==> config.mk <==
export PLATFORM = ihp-sg13g2
export DESIGN_NAME = pe_match_row
export DESIGN_NICKNAME = d
export VERILOG_FILES = /design/src/rtl/pe_match_row.sv
export SDC_FILE = /design/constraint.sdc
export NUM_CORES = 1
export LEC_CHECK = 0
export ABC_AREA = 1
export BUFFER_PORTS_ARGS = -buffer_cell sg13g2_buf_2
export CAP_MARGIN = 25
export CORE_MARGIN = 20
export CORE_UTILIZATION = 63
export DETAILED_ROUTE_END_ITERATION = 8
export PLACE_DENSITY_LB_ADDON = 0.15
export SKIP_CTS_REPAIR_TIMING = 1
export SLEW_MARGIN = 25
export SYNTH_ARGS = -nofsm -noshare
export SYNTH_HDL_FRONTEND = slang
export SYNTH_SLANG_ARGS = --single-unit
==> constraint.sdc <==
create_clock -name clk -period 3.8 [get_ports clk]
set_clock_uncertainty 0.15 [all_clocks]
set_input_delay 0.19 -clock clk [delete_from_list [all_inputs] [get_ports clk]]
set_output_delay 0.19 -clock clk [all_outputs]
set_load 0.01 [all_outputs]
==> src/rtl/pe_match_row.sv <==
// pe_match_row: one row of PAT_MAX character compare cells.
// A pattern of 1..PAT_MAX characters is loaded first. Each accepted text
// character then shifts into a window, and the whole window is compared
// against the pattern. One registered result is produced per full-window
// position, and a match count is reported at end of stream.
module pe_match_row #(
    parameter int                DWIDTH    = 8,
    parameter int                PAT_MAX   = 16,
    parameter int                POS_W     = 16,
    parameter int                WILD_EN   = 1,
    parameter logic [DWIDTH-1:0] WILD_CHAR = DWIDTH'(8'h3F),
    localparam int               LW        = $clog2(PAT_MAX + 1)
) (
    input  logic              clk,
    input  logic              reset,
    input  logic              cfg_start,
    input  logic [LW-1:0]     pat_len,
    input  logic              clear,
    input  logic              in_valid,
    output logic              in_ready,
    input  logic [DWIDTH-1:0] in_char,
    input  logic              in_last,
    output logic              cfg_err,
    output logic              out_valid,
    output logic              match,
    output logic [POS_W-1:0]  match_pos,
    output logic              done,
    output logic [POS_W-1:0]  match_count
);

    localparam int IW = (PAT_MAX > 1) ? $clog2(PAT_MAX) : 1;

    typedef enum logic [1:0] {
        ST_IDLE = 2'd0,
        ST_LOAD = 2'd1,
        ST_RUN  = 2'd2,
        ST_DONE = 2'd3
    } state_t;

    state_t             state_r;
    logic [LW-1:0]      plen_r;
    logic [LW-1:0]      idx_r;
    logic [POS_W-1:0]   pos_r;
    logic [DWIDTH-1:0]  pat_r      [PAT_MAX];
    logic [DWIDTH-1:0]  win_r      [PAT_MAX];
    logic [DWIDTH-1:0]  win_next_s [PAT_MAX];
    logic               cell_s     [PAT_MAX];
    logic               all_match_s;
    logic               accept_s;
    logic               len_ok_s;
    logic               full_s;
    logic [POS_W-1:0]   pos_next_s;

    logic               cfg_err_r;
    logic               out_valid_r;
    logic               match_r;
    logic [POS_W-1:0]   match_pos_r;
    logic               done_r;
    logic [POS_W-1:0]   match_count_r;

    // Counter increment that sticks at all-ones instead of wrapping.
    function automatic logic [POS_W-1:0] sat_inc(input logic [POS_W-1:0] v);
        if (v == {POS_W{1'b1}}) begin
            return v;
        end else begin
            return v + POS_W'(1);
        end
    endfunction

    assign in_ready    = ((state_r == ST_LOAD) || (state_r == ST_RUN)) && !clear;
    assign accept_s    = in_valid && in_ready;
    assign len_ok_s    = (pat_len != LW'(0)) && (pat_len <= LW'(PAT_MAX));
    assign pos_next_s  = sat_inc(pos_r);
    assign full_s      = (pos_next_s >= POS_W'(plen_r));

    assign cfg_err     = cfg_err_r;
    assign out_valid   = out_valid_r;
    assign match       = match_r;
    assign match_pos   = match_pos_r;
    assign done        = done_r;
    assign match_count = match_count_r;

    // Next window (with the incoming char) and per-cell compare against the reversed pattern.
    always_comb begin
        all_match_s   = 1'b1;
        win_next_s[0] = in_char;
        for (int k = 1; k < PAT_MAX; k++) begin
            win_next_s[k] = win_r[k-1];
        end
        for (int k = 0; k < PAT_MAX; k++) begin
            cell_s[k] = 1'b1;
            if (LW'(k) < plen_r) begin
                if (win_next_s[k] == pat_r[IW'(plen_r - LW'(1) - LW'(k))]) begin
                    cell_s[k] = 1'b1;
                end else if ((WILD_EN == 1) &&
                             (pat_r[IW'(plen_r - LW'(1) - LW'(k))] == WILD_CHAR)) begin
                    cell_s[k] = 1'b1;
                end else begin
                    cell_s[k] = 1'b0;
                end
            end else begin
                cell_s[k] = 1'b1;
            end
            all_match_s = all_match_s & cell_s[k];
        end
    end

    // Control FSM, pattern/window storage, counters and registered outputs.
    always_ff @(posedge clk or negedge reset) begin
        if (!reset) begin
            state_r       <= ST_IDLE;
            plen_r        <= LW'(0);
            idx_r         <= LW'(0);
            pos_r         <= POS_W'(0);
            cfg_err_r     <= 1'b0;
            out_valid_r   <= 1'b0;
            match_r       <= 1'b0;
            match_pos_r   <= POS_W'(0);
            done_r        <= 1'b0;
            match_count_r <= POS_W'(0);
            for (int k = 0; k < PAT_MAX; k++) begin
                pat_r[k] <= DWIDTH'(0);
                win_r[k] <= DWIDTH'(0);
            end
        end else begin
            cfg_err_r   <= 1'b0;
            out_valid_r <= 1'b0;
            done_r      <= 1'b0;
            if (clear) begin
                // Abort: pattern and match_count survive, pending pulses are dropped.
                state_r <= ST_IDLE;
            end else begin
                case (state_r)
                    ST_IDLE: begin
                        if (cfg_start) begin
                            if (len_ok_s) begin
                                plen_r  <= pat_len;
                                idx_r   <= LW'(0);
                                state_r <= ST_LOAD;
                            end else begin
                                cfg_err_r <= 1'b1;
                            end
                        end
                    end
                    ST_LOAD: begin
                        if (accept_s) begin
                            pat_r[IW'(idx_r)] <= in_char;
                            if (idx_r == (plen_r - LW'(1))) begin
                                idx_r         <= LW'(0);
                                pos_r         <= POS_W'(0);
                                match_count_r <= POS_W'(0);
                                state_r       <= ST_RUN;
                            end else begin
                                idx_r <= idx_r + LW'(1);
                            end
                        end
                    end
                    ST_RUN: begin
                        if (accept_s) begin
                            win_r <= win_next_s;
                            pos_r <= pos_next_s;
                            if (full_s) begin
                                out_valid_r <= 1'b1;
                                match_r     <= all_match_s;
                                match_pos_r <= pos_next_s - POS_W'(plen_r);
                                if (all_match_s) begin
                                    match_count_r <= sat_inc(match_count_r);
                                end
                            end
                            if (in_last) begin
                                done_r  <= 1'b1;
                                state_r <= ST_DONE;
                            end
                        end
                    end
                    ST_DONE: begin
                        state_r <= ST_IDLE;
                    end
                    default: begin
                        state_r <= ST_IDLE;
                    end
                endcase
            end
        end
    end

endmodule

# Yosys cells after proc, flatten, opt, wreduce, memory -nomap -nowiden
# Cells that the tools add are included.
# op_classes
n_mux	134
n_bitwise	33
eq_ne	52
magnitude_cmp	36
addsub	20
n_reduce_logical	18
# ops
cell	n
$bmux W8 S4	16
$mux W8	33
$bwmux W128	1
$eq A8 B6 Y1 const B	16
$eq A8 B8 Y1	16
$mux W16	8
$ge A5 B5 Y1 const B	17
$not A4 Y5	17
$pmux W16 S2	2
$mux W1	60
$lt A4 B5 Y1 const A	8
$add A16 B1 Y16 const B	2
$demux W8 S4	1
$eq A16 B16 Y1 const B	2
$sub A4 B4 Y4 const B	8
$lt A3 B5 Y1 const A	4
$mux W5	4
$ge A16 B5 Y1	1
$sub A16 B5 Y16	1
$sub A4 B3 Y4 const B	4
$and A1 B1 Y1	15
$ne A3 B3 Y1 const B	5
$mux W2	7
$ne A2 B2 Y1 const B	7
27 further kinds	38
# totals
regBits	312
inputBits	19
elab_cells	334
out_inout_bits	37

# Depth between registers and ports, before layout
# Gate-level depths: netlist (run 1).
# logic_depth
ltp_word	29
ltp_mapped	37

# Worst setup path before layout (run 1)
# OpenSTA, ideal clock, no wires.
# synth_timing
kind	register -> register
from	register pos_r[0]
to	register match_count_r[5], in the netlist match_count[5]
n_path_buf	9
stages_incl_launch_ff	32
synth_period_minus_slack_ns	3.049
setup_slack_ns	0.751
arrival_time_ns	2.780
path_cell_list	dfrbpq_1 > buf_8 > nand2_2 > nor3_2 > nand4_1 > buf_4 > nor3_2 > nand4_1 > buf_4 > nor3_2 > nand3_1 > buf_4 > o21ai_1 > xnor2_1 > nand3_1 > nand3_1 > nand2_2 > nand4_1 > buf_4 > nor3_2 > nand3_1 > buf_4 > nor3_2 > nand3_1 > nand2_2 > nand2_2 > buf_8 > nand2_2 > buf_8 > buf_16 > nand2_2 > nand2_2
# synth_via
elab_chain_cells	5
# synth_rtl
element	line_no	rtl
start, declared	43	logic [POS_W-1:0] pos_r;
start signal, assigned	161	pos_r <= pos_next_s;
$add A16 B1 Y16 or $eq A16 B16 Y1 (tied branches)	66, 63	
$mux W16 *	63	if (v == {POS_W{1'b1}}) begin
$ge A16 B5 Y1 *	74	assign full_s = (pos_next_s >= POS_W'(plen_r));
$ne A2 B2 Y1 (no source line) *	n/a	
$reduce_and A8 Y1 (no source line) *	n/a	
end signal, assigned	167	match_count_r <= sat_inc(match_count_r);
end, declared	59	logic [POS_W-1:0] match_count_r;
# Mark *: on every way between the ends. The rest lies on a longest branch, timed or not.
# A chain may end at the register's enable or synchronous reset.

# Worst setup path in the final report (run 1)
# layout_timing
from	register plen_r[0]
to	register match_count_r[10], in the netlist match_count[10]
# layout_via
elab_chain_cells	27
# layout_rtl
element	line_no	rtl
start, declared	41	logic [LW-1:0] plen_r;
start signal, assigned	137	plen_r <= pat_len;
$sub A5 B1 Y5	148	if (idx_r == (plen_r - LW'(1))) begin
$sub A4 B1 Y4	93, 96	
$not A4 Y5 (not written as such)	93, 96	
$bmux W8 S4	93, 96	
$mux W8 (not written as such) (2 in series)	93, 96	
$eq A8 B6 Y1	96	(pat_r[IW'(plen_r - LW'(1) - LW'(k))] == WILD_CHAR)) begin
$mux W1	95	end else if ((WILD_EN == 1) &&
$mux W1	93	if (win_next_s[k] == pat_r[IW'(plen_r - LW'(1) - LW'(k))]) begin
$mux W1	92	if (LW'(k) < plen_r) begin
$and A1 B1 Y1 (15 in series)	104	all_match_s = all_match_s & cell_s[k];
$ne A2 B2 Y1 (no source line)	n/a	
$reduce_and A8 Y1 (no source line) *	n/a	
# Mark *: on every way between the ends. The rest lies on a longest branch, timed or not. The select of a mux whose other input is x is not followed.

==> results of run 1 <==
## cells in the mapped netlist (11+ instances only)
library cell / count / area [µm²]
nor2b_1: 13 / 118
a22oi_1: 16 / 174
dfrbpq_1: 312 / 15300
xnor2_1: 124 / 1800
mux2_1: 44 / 798
buf_1: 192 / 1390
nor3_1: 42 / 381
nor4_1: 29 / 316
nand4_1: 25 / 272
a21oi_1: 105 / 953
nand2_2: 19 / 207
o21ai_1: 598 / 5430
nand2b_1: 53 / 481
inv_1: 404 / 2200
buf_2: 11 / 99.8
a21o_1: 67 / 851
nand3_1: 57 / 517
nand2_1: 688 / 4990
nor2_1: 228 / 1650
## metal layers
| metal | wire length (µm) | part of all wire (%) |
|---|---|---|
| Metal2 | 41800 | 44 |
| Metal3 | 42800 | 45 |
| Metal4 | 9700 | 10 |
| Metal5 | 632 | 0.67 |
## report_power, final
group	total [µW]	internal [µW]	switching (µW)
Clock	2670	1700	975
Combinational	10200	3570	6580
Sequential	6140	5650	489
Total	19000	10900	8040
## path summary, 6_finish.rpt
| kind | from | to | slack [ns] | cells past startpoint |
|---|---|---|---|---|
| max in group asynchronous | reset | pat_r[6] | 2.36 | 6 |
| worst max-delay path | plen_r[0] | match_count[10] | 0.20 | 27 |
| worst min-delay path | pat_len[0] | plen_r[0] | 0.01 | 3 |
| worst max register to register | plen_r[0] | match_count[10] | 0.20 | 27 |
| worst min register to register | match_pos[10] | match_pos[10] | 0.13 | 2 |
| min in group asynchronous | reset | win_next_s[114] | 0.22 | 2 |
## logic make-up (layout without fill, tap and decap cells)
| logic type | after synthesis | count (layout) |
|---|---|---|
| buf+inv | 619 | 851 |
| compound gates | 791 | 791 |
| xor+xnor | 129 | 129 |
| mux | 44 | 44 |
| flops | 312 | 312 |
| simple gates | 1171 | 1171 |
## critical path: cells and delay by family, from the launching register on
kind	cells	cell delay, ns
xor gates and xnor gates	1	0.13
buffers and inverters	7	0.86
DFF	1	0.25
AOI/OAI and AO/OA	6	0.89
and+or+nand+nor	13	1.17
## stage by stage
stage / utilization (%) / power (µW) / cells / hold slack (ns)
2_1_floorplan: - / 12900 / 3066 / 0.118
5_1_grt: 70.3 / 19900 / 3298 / 0.00262
4_1_cts: 70.0 / 18500 / 3286 / -0.105
6_report: 70.3 / 19000 / 3298 / 0.0111
3_3_place_gp: 66.6 / 15600 / 3237 / 0.128
3_5_place_dp: 66.6 / 15900 / 3237 / 0.130
## state kept, by name, indices dropped and copies added (netlist names)
signal / cells
cfg_err: 1
done: 1
idx_r: 5
match: 1
match_count: 16
match_pos: 16
out_valid: 1
pat_r: 128
plen_r: 5
pos_r: 16
state_r: 2
win_next_s: 120
## cell type report
cell class	count	share of cell area [%]
Clock buffer	49	4.83
Inverter	404	5.24
Multi-Input combinational cell	2135	46.0
Sequential cell	312	36.4
Timing Repair Buffer	398	7.55
==> flow_summary.json, run 1 <==
{
  "outcome": "finished clean",
  "avgSynthCellArea_um2": 12.6,
  "core_um2": 59700,
  "seqCellArea_um2": 15300,
  "period_share_pct": 94.8,
  "ir_drop_mv": 30.0,
  "gp_congestion": 0.643,
  "die_h_um": 287,
  "postRouteAntennaNets": 0,
  "layout_commonest_cell": "nand2_1",
  "finalSetupViolCount": 0,
  "power_density_nw_per_um2": 452,
  "synth_comb_area_leader": "simple AND/OR/NAND/NOR gates",
  "slew_headroom_pct": 79.1,
  "cp-end-kind": "flop",
  "metal2_usage_pct": 34.3,
  "grt_busiest_layer": "Metal2",
  "nWellTaps": 0,
  "die_w_um": 287,
  "cpMostUsedCell": "o21ai_1",
  "synth.net_count": 3085,
  "grt_use_metal4_pct": 1.63,
  "grt_pass1_wl_um": 141000,
  "synth-simple-area-share_pct": 23.7,
  "ys_warn_count": 1,
  "vias_per_cell": 6.66,
  "rsz0062_at_grt": "false",
  "rows": 64,
  "grt_max_degree": 9,
  "die-area_um2": 82500,
  "hold_viol_final": 0,
  "num_antenna_cells": 0,
  "synthFlopType": "dfrbpq_1",
  "synth-compound-area-share_pct": 19.4,
  "setup_slack_ns": 0.197,
  "yosysSeqAreaShare_pct": 39.7,
  "ios": 56,
  "routed_wl_um": 94900,
  "p_leak_uw": 1.33,
  "path_clk_slew_ns": 0.03,
  "port_buffers": 55,
  "ys_seq_elements": 312,
  "drive_gt1_share_pct": 4.76,
  "crit_type": "reg -> reg",
  "place_ws_ns": 0.114,
  "root_buffer": "buf_8",
  "start_util_pct": 64.5,
  "postSynthCellCount": 3066,
  "clockBufferDepth": 3,
  "ys_types": 29,
  "grt_use_total_pct": 14.8,
  "worstPathArrival_ns": 3.65,
  "place_hpwl_um": 78700,
  "path_max_fanout": 8,
  "worst_pin_slew_ns": 0.525,
  "final_area_um2": 42000,
  "layout.nets": 3318,
  "muxShareOfSynthArea_pct": 2.07,
  "post-route-drc-count": 0,
  "synthXorXnorAreaFrac_pct": 4.86,
  "numCtsBuffers": 48,
  "layout_common_cells": "688 x nand2_1, 598 x o21ai_1, 404 x inv_1",
  "area.growth.synth_to_final_pct": 9.00,
  "layout_min_cycle_time_ns": 3.60,
  "tns_ns": 0,
  "cpMaxStageDelayCell": "dfrbpq_2",
  "grt-ovfl-total": 0,
  "first_iter_violations": 1928,
  "fillers": 2926,
  "antenna_found_initial": 0,
  "required_ns": 3.85,
  "synthesis.area_um2": 38500,
  "insertion_delay_ns": 0.32,
  "num_vias": 21971,
  "cts_tree": "done",
  "placed_area_um2": 39800,
  "max_freq_mhz": 278,
  "cts.sinks": 312,
  "grt_use_metal3_pct": 24.2,
  "drt_pre_antenna_iters": 5,
  "slew_viol_final": 0,
  "grt_pass1_vias": 20211,
  "hold_class": "in -> reg",
  "cts_htree_levels": 3,
  "cap_violations": 0,
  "start_kind": "flop",
  "multi_input_area_um2": 19300,
  "critPathMaxStageDelay_ns": 0.25,
  "drv_fanout": 0,
  "wl_per_cell_um": 28.8
}
(Power assumes the default switching activity.)
==> inputs of run 2 (changes only) <==
--- a/config.mk
+++ b/config.mk
@@ -11,6 +11,7 @@
 export CORE_MARGIN = 20
 export CORE_UTILIZATION = 63
 export DETAILED_ROUTE_END_ITERATION = 8
+export GPL_TIMING_DRIVEN = 1
 export PLACE_DENSITY_LB_ADDON = 0.15
 export SKIP_CTS_REPAIR_TIMING = 1
 export SLEW_MARGIN = 25
==> constraint.sdc (replaced) <==
create_clock -name clk -period 3.42 [get_ports clk]
set_clock_uncertainty 0.15 [all_clocks]
set_input_delay 0.171 -clock clk [delete_from_list [all_inputs] [get_ports clk]]
set_output_delay 0.171 -clock clk [all_outputs]
set_load 0.01 [all_outputs]
==> flow_summary.json, run 2 (synthesized netlist as in run 1, its figures left out) <==
{
  "area.growth.synth_to_final_pct": 10.6,
  "wl_per_cell_um": 28.7,
  "max_freq_mhz": 305,
  "core_um2": 59700,
  "drv_fanout": 0,
  "p_leak_uw": 1.31,
  "die_w_um": 287,
  "fillers": 2870,
  "largest-register": "pat_r",
  "layout_common_cells": "686 x nand2_1, 598 x o21ai_1, 403 x inv_1",
  "hold_class": "in -> async",
  "hold_slack_ns": 0.0539,
  "post-route-drc-count": 0,
  "numCtsBuffers": 48,
  "insertion_delay_ns": 0.31,
  "required_ns": 3.46,
  "root_buffer": "buf_8",
  "cts_htree_levels": 3,
  "start_util_pct": 64.5,
  "worstPathArrival_ns": 3.32,
  "seqPwrFrac_pct": 31.7,
  "hold_viol_final": 0,
  "r2r_start": "plen_r[2]",
  "power_switching_uw": 9160,
  "switching_share_pct": 42.6,
  "reg2reg_depth": 23,
  "ir_drop_mv": 20.1,
  "die-area_um2": 82500,
  "seqCellArea_um2": 15300,
  "utilization_pct": 71.4,
  "num_vias": 22125,
  "start_kind": "flop",
  "worst_pin_slew_ns": 0.548,
  "power_density_nw_per_um2": 505,
  "slew_headroom_pct": 78.1,
  "vias_per_cell": 6.61,
  "rows": 64,
  "grt-ovfl-total": 0,
  "nWellTaps": 0,
  "port_buffers": 55,
  "clkPwrFrac_pct": 13.6,
  "place_hpwl_um": 79000,
  "clockBufferDepth": 3,
  "crit_type": "reg -> reg",
  "postRouteAntennaNets": 0,
  "dp.cells": 3258,
  "cts_tree": "done",
  "antenna_found_initial": 0,
  "cts.sinks": 312,
  "intPower_uw": 12400,
  "fin_cells": 3349,
  "first_iter_violations": 1942,
  "routed_wl_um": 96100,
  "layout_min_cycle_time_ns": 3.28,
  "rrSetupSlack_ns": 0.14,
  "path_clk_slew_ns": 0.02,
  "drt_pre_antenna_iters": 5,
  "tns_ns": 0,
  "path_max_fanout": 8,
  "pwr-share-comb_pct": 54.7,
  "outcome": "finished clean",
  "slew_viol_final": 0,
  "layout.nets": 3369,
  "grt_use_total_pct": 14.9,
  "die_h_um": 287,
  "drive_gt1_share_pct": 6.21,
  "layout_commonest_cell": "nand2_1",
  "grt_pass1_vias": 20515,
  "grt_max_degree": 9,
  "finalSetupViolCount": 0,
  "ios": 56,
  "multi_input_area_um2": 19400,
  "gp_congestion": 0.685,
  "cap_violations": 0,
  "largest_reg_flops": 128,
  "period_share_pct": 95.8,
  "num_antenna_cells": 0,
  "cp-end-kind": "flop",
  "timing.rr.end": "match_count[11]",
  "grt_pass1_wl_um": 143000
}
[run 2: cell types whose count changed in the layout (fill, tap and decap cells not counted), moves of 3 or more]
cell | previous run | this run
nor4_1 | 29 | 25
nor2_1 | 227 | 224
buf_8 | 13 | 17
buf_4 | 2 | 8
buf_1 | 309 | 323
nor2_2 | 1 | 4
buf_2 | 76 | 101
nor4_2 | 0 | 4
[run 2: final cells by class]
type	instances	share of cell area [%]
inverters	404	5.17
clock buffers	49	4.76
repair buffers	449	8.71
multi-input cells	2135	45.5
flip-flops and latches	312	35.9
[run 2: how the worst max path moves through the flow]
| stage | from | end | depth (start not counted) |
|---|---|---|---|
| global placement | plen_r[0] | match_count[7] | 24 |
| global route | pos_r[1] | match_count[11] | 24 |
| floorplan | pos_r[0] | match_count[5] | 31 |
| CTS | plen_r[0] | match_count[11] | 26 |
| finish | plen_r[2] | match_count[11] | 23 |
| detailed placement | plen_r[0] | match_count[11] | 26 |
[run 2: routing by layer]
layer   GRT usage, %  wire length, µm
Metal3          24.9            43800
Metal4          1.91            10200
Metal2          33.8            41800
Metal5             0              267
[run 2: power by group through the flow]
stage	registers (µW)	clock network [µW]	logic, µW
after floorplan	6590	0	7780
after global placement	6820	0	10600
after detailed placement	6840	0	11000
after CTS	6810	2930	11000
after global routing	6890	3050	12700
final	6820	2930	11800
[run 2: stage by stage]
stage               cell area (µm²)  total power, µW  setup slack (ns)
CTS                           42000            20800            0.0189
detailed placement            40000            17800            0.0377
finish                        42600            21500             0.144
global route                  42600            22600           -0.0956
floorplan                     38500            14400             0.371
global placement              40000            17400            0.0864
[run 2: critical path, cell delays in order (launching register included)]
cell      delay [ns]
dfrbpq_2        0.26
buf_1           0.16
nor2_1          0.10
inv_1           0.09
nor2_1          0.06
nor2b_1         0.21
buf_1           0.21
buf_1           0.18
nand2b_1        0.08
o21ai_1         0.10
xnor2_1         0.16
nand4_1         0.15
o21ai_1         0.16
a22oi_1         0.12
nor4_1          0.17
nand2_1         0.08
or2_1           0.17
nor2_2          0.07
nand2_2         0.08
nand2_2         0.08
nand2_2         0.11
buf_8           0.12
nand2_2         0.04
nand2_1         0.05
==> inputs of run 3 (changes only) <==
--- a/config.mk
+++ b/config.mk
@@ -8,6 +8,7 @@
 export ABC_AREA = 1
 export BUFFER_PORTS_ARGS = -buffer_cell sg13g2_buf_2
 export CAP_MARGIN = 25
+export CORE_ASPECT_RATIO = 1.4
 export CORE_MARGIN = 20
 export CORE_UTILIZATION = 63
 export DETAILED_ROUTE_END_ITERATION = 8
==> flow_summary.json, run 3 (synthesized netlist as in run 1, its figures left out) <==
{
  "outcome": "finished clean",
  "die_h_um": 333,
  "die_w_um": 249,
  "power_density_nw_per_um2": 506,
  "cp-end-kind": "flop",
  "numCtsBuffers": 48,
  "grt_pass1_vias": 19575,
  "critPathMaxStageDelay_ns": 0.21,
  "start_util_pct": 64.3,
  "cts.sinks": 312,
  "layout_commonest_cell": "nand2_1",
  "crit_chain": "nand2_2, nor3_2, nand4_1, nor3_2, nand4_1, nor3_2, nand3_1, o21ai_1, xnor2_1, nand3_1, nand3_1, nand2_2, nand4_1, nor3_2, nand3_1, nor3_2, nand3_1, buf_1, nand2_2, nand2_2, nand2_2, buf_8, nand2_2, nand2_2",
  "grt_max_degree": 9,
  "root_buffer": "buf_16",
  "grt-ovfl-total": 0,
  "drt_pre_antenna_iters": 5,
  "largest_reg_flops": 128,
  "antenna_found_initial": 0,
  "worstPathArrival_ns": 3.36,
  "clockBufferDepth": 3,
  "period_share_pct": 98.3,
  "fillers": 2914,
  "dp.cells": 3266,
  "cap_violations": 0,
  "required_ns": 3.42,
  "routed_wl_um": 96500,
  "first_iter_violations": 1769,
  "drive_gt1_share_pct": 7.58,
  "layout.nets": 3385,
  "hold_slack_ns": 0.0390,
  "num_antenna_cells": 0,
  "die-area_um2": 82800,
  "rows": 76,
  "wl_metal2_um": 46100,
  "grt_busiest_layer": "Metal2",
  "p_leak_uw": 1.29,
  "grt_use_metal3_pct": 18.8,
  "port_buffers": 55,
  "rsz0062_at_grt": "true",
  "area.growth.synth_to_final_pct": 12.1,
  "worst_pin_slew_ns": 0.419,
  "grt_pass1_wl_um": 140000,
  "cpMostUsedCell": "nand2_2",
  "cpMaxStageDelayCell": "nand4_1",
  "insertion_delay_ns": 0.27,
  "crit_path_end": "match_count[11]",
  "hold_viol_final": 0,
  "postRouteAntennaNets": 0,
  "post-route-drc-count": 0,
  "start_kind": "flop",
  "path_clk_slew_ns": 0.02,
  "cts_tree": "done",
  "slew_headroom_pct": 83.3,
  "ir_drop_mv": 21.2,
  "ios": 56,
  "wl_metal4_um": 15100,
  "max_freq_mhz": 298,
  "num_vias": 22439,
  "nWellTaps": 0,
  "gp_congestion": 0.674,
  "reg2reg_depth": 24,
  "crit_type": "reg -> reg",
  "slew_viol_final": 0,
  "grt_use_metal4_pct": 4.22,
  "rrSetupSlack_ns": 0.06,
  "r2r_start": "pos_r[1]",
  "layout_min_cycle_time_ns": 3.36,
  "crit_path_start": "pos_r[1]",
  "cts_htree_levels": 3,
  "wl_metal3_um": 35200,
  "hold_class": "in -> reg",
  "vias_per_cell": 6.67,
  "drv_fanout": 0,
  "grt_use_total_pct": 14.7,
  "finalSetupViolCount": 0,
  "core_um2": 59800,
  "metal2_usage_pct": 38.5,
  "timing.rr.end": "match_count[11]",
  "fin_cells": 3365,
  "path_max_fanout": 8,
  "wl_per_cell_um": 28.7,
  "largest-register": "pat_r",
  "place_hpwl_um": 79900,
  "layout_common_cells": "666 x nand2_1, 598 x o21ai_1, 395 x inv_1"
}
run 3: stage by stage:
| step | setup WS (ns) | power, µW | setup TNS (ns) | utilization (%) | area [µm²] |
|---|---|---|---|---|---|
| finish | 0.0589 | 21800 | 0 | 72.1 | 43200 |
| detailed placement | -0.100 | 17800 | -1.09 | 66.9 | 40000 |
| floorplan | 0.371 | 14400 | 0 | - | 38500 |
| global placement | 0.0181 | 17500 | 0 | 66.9 | 40000 |
| CTS | -0.131 | 21000 | -1.52 | 70.6 | 42300 |
| global route | -0.167 | 23000 | -3.18 | 72.1 | 43200 |
run 3: where the power goes:
part | internal, µW | switching (µW)
clock network | 2080 | 1070
registers | 6290 | 543
logic | 4400 | 7470
run 3: layout make-up:
class                           count  area, µm²  area share, %
Clock buffer                       49       2220           5.15
Inverter                          404       2220           5.13
Multi-Input combinational cell   2135      19400           45.0
Sequential cell                   312      15300           35.4
Timing Repair Buffer              465       4020           9.32
run 3: worst min path at each step:
stage	from	endpoint	slack, ns	depth (start not counted)
after floorplan	in_last	done	0.11	1
after global placement	match_pos[9]	match_pos[9]	0.13	2
after detailed placement	match_pos[1]	match_pos[1]	0.13	2
after CTS	in_last	done	-0.13	2
after global routing	in_char[4]	pat_r[36]	0.002	3
final	in_char[4]	pat_r[36]	0.04	3
run 3: per-layer routing:
metal	up-vias	share of wire, %
Metal1	10674	-
Metal3	1414	36
Metal4	42	16
Metal5	-	0.16
Metal2	10309	48
run 3: critical path: cells and delay by family (launching register included):
kind            cells  cell delay, ns
compound gates      1            0.10
xor+xnor            1            0.10
buf+inv             2            0.22
simple gates       20            2.47
flops               1            0.19
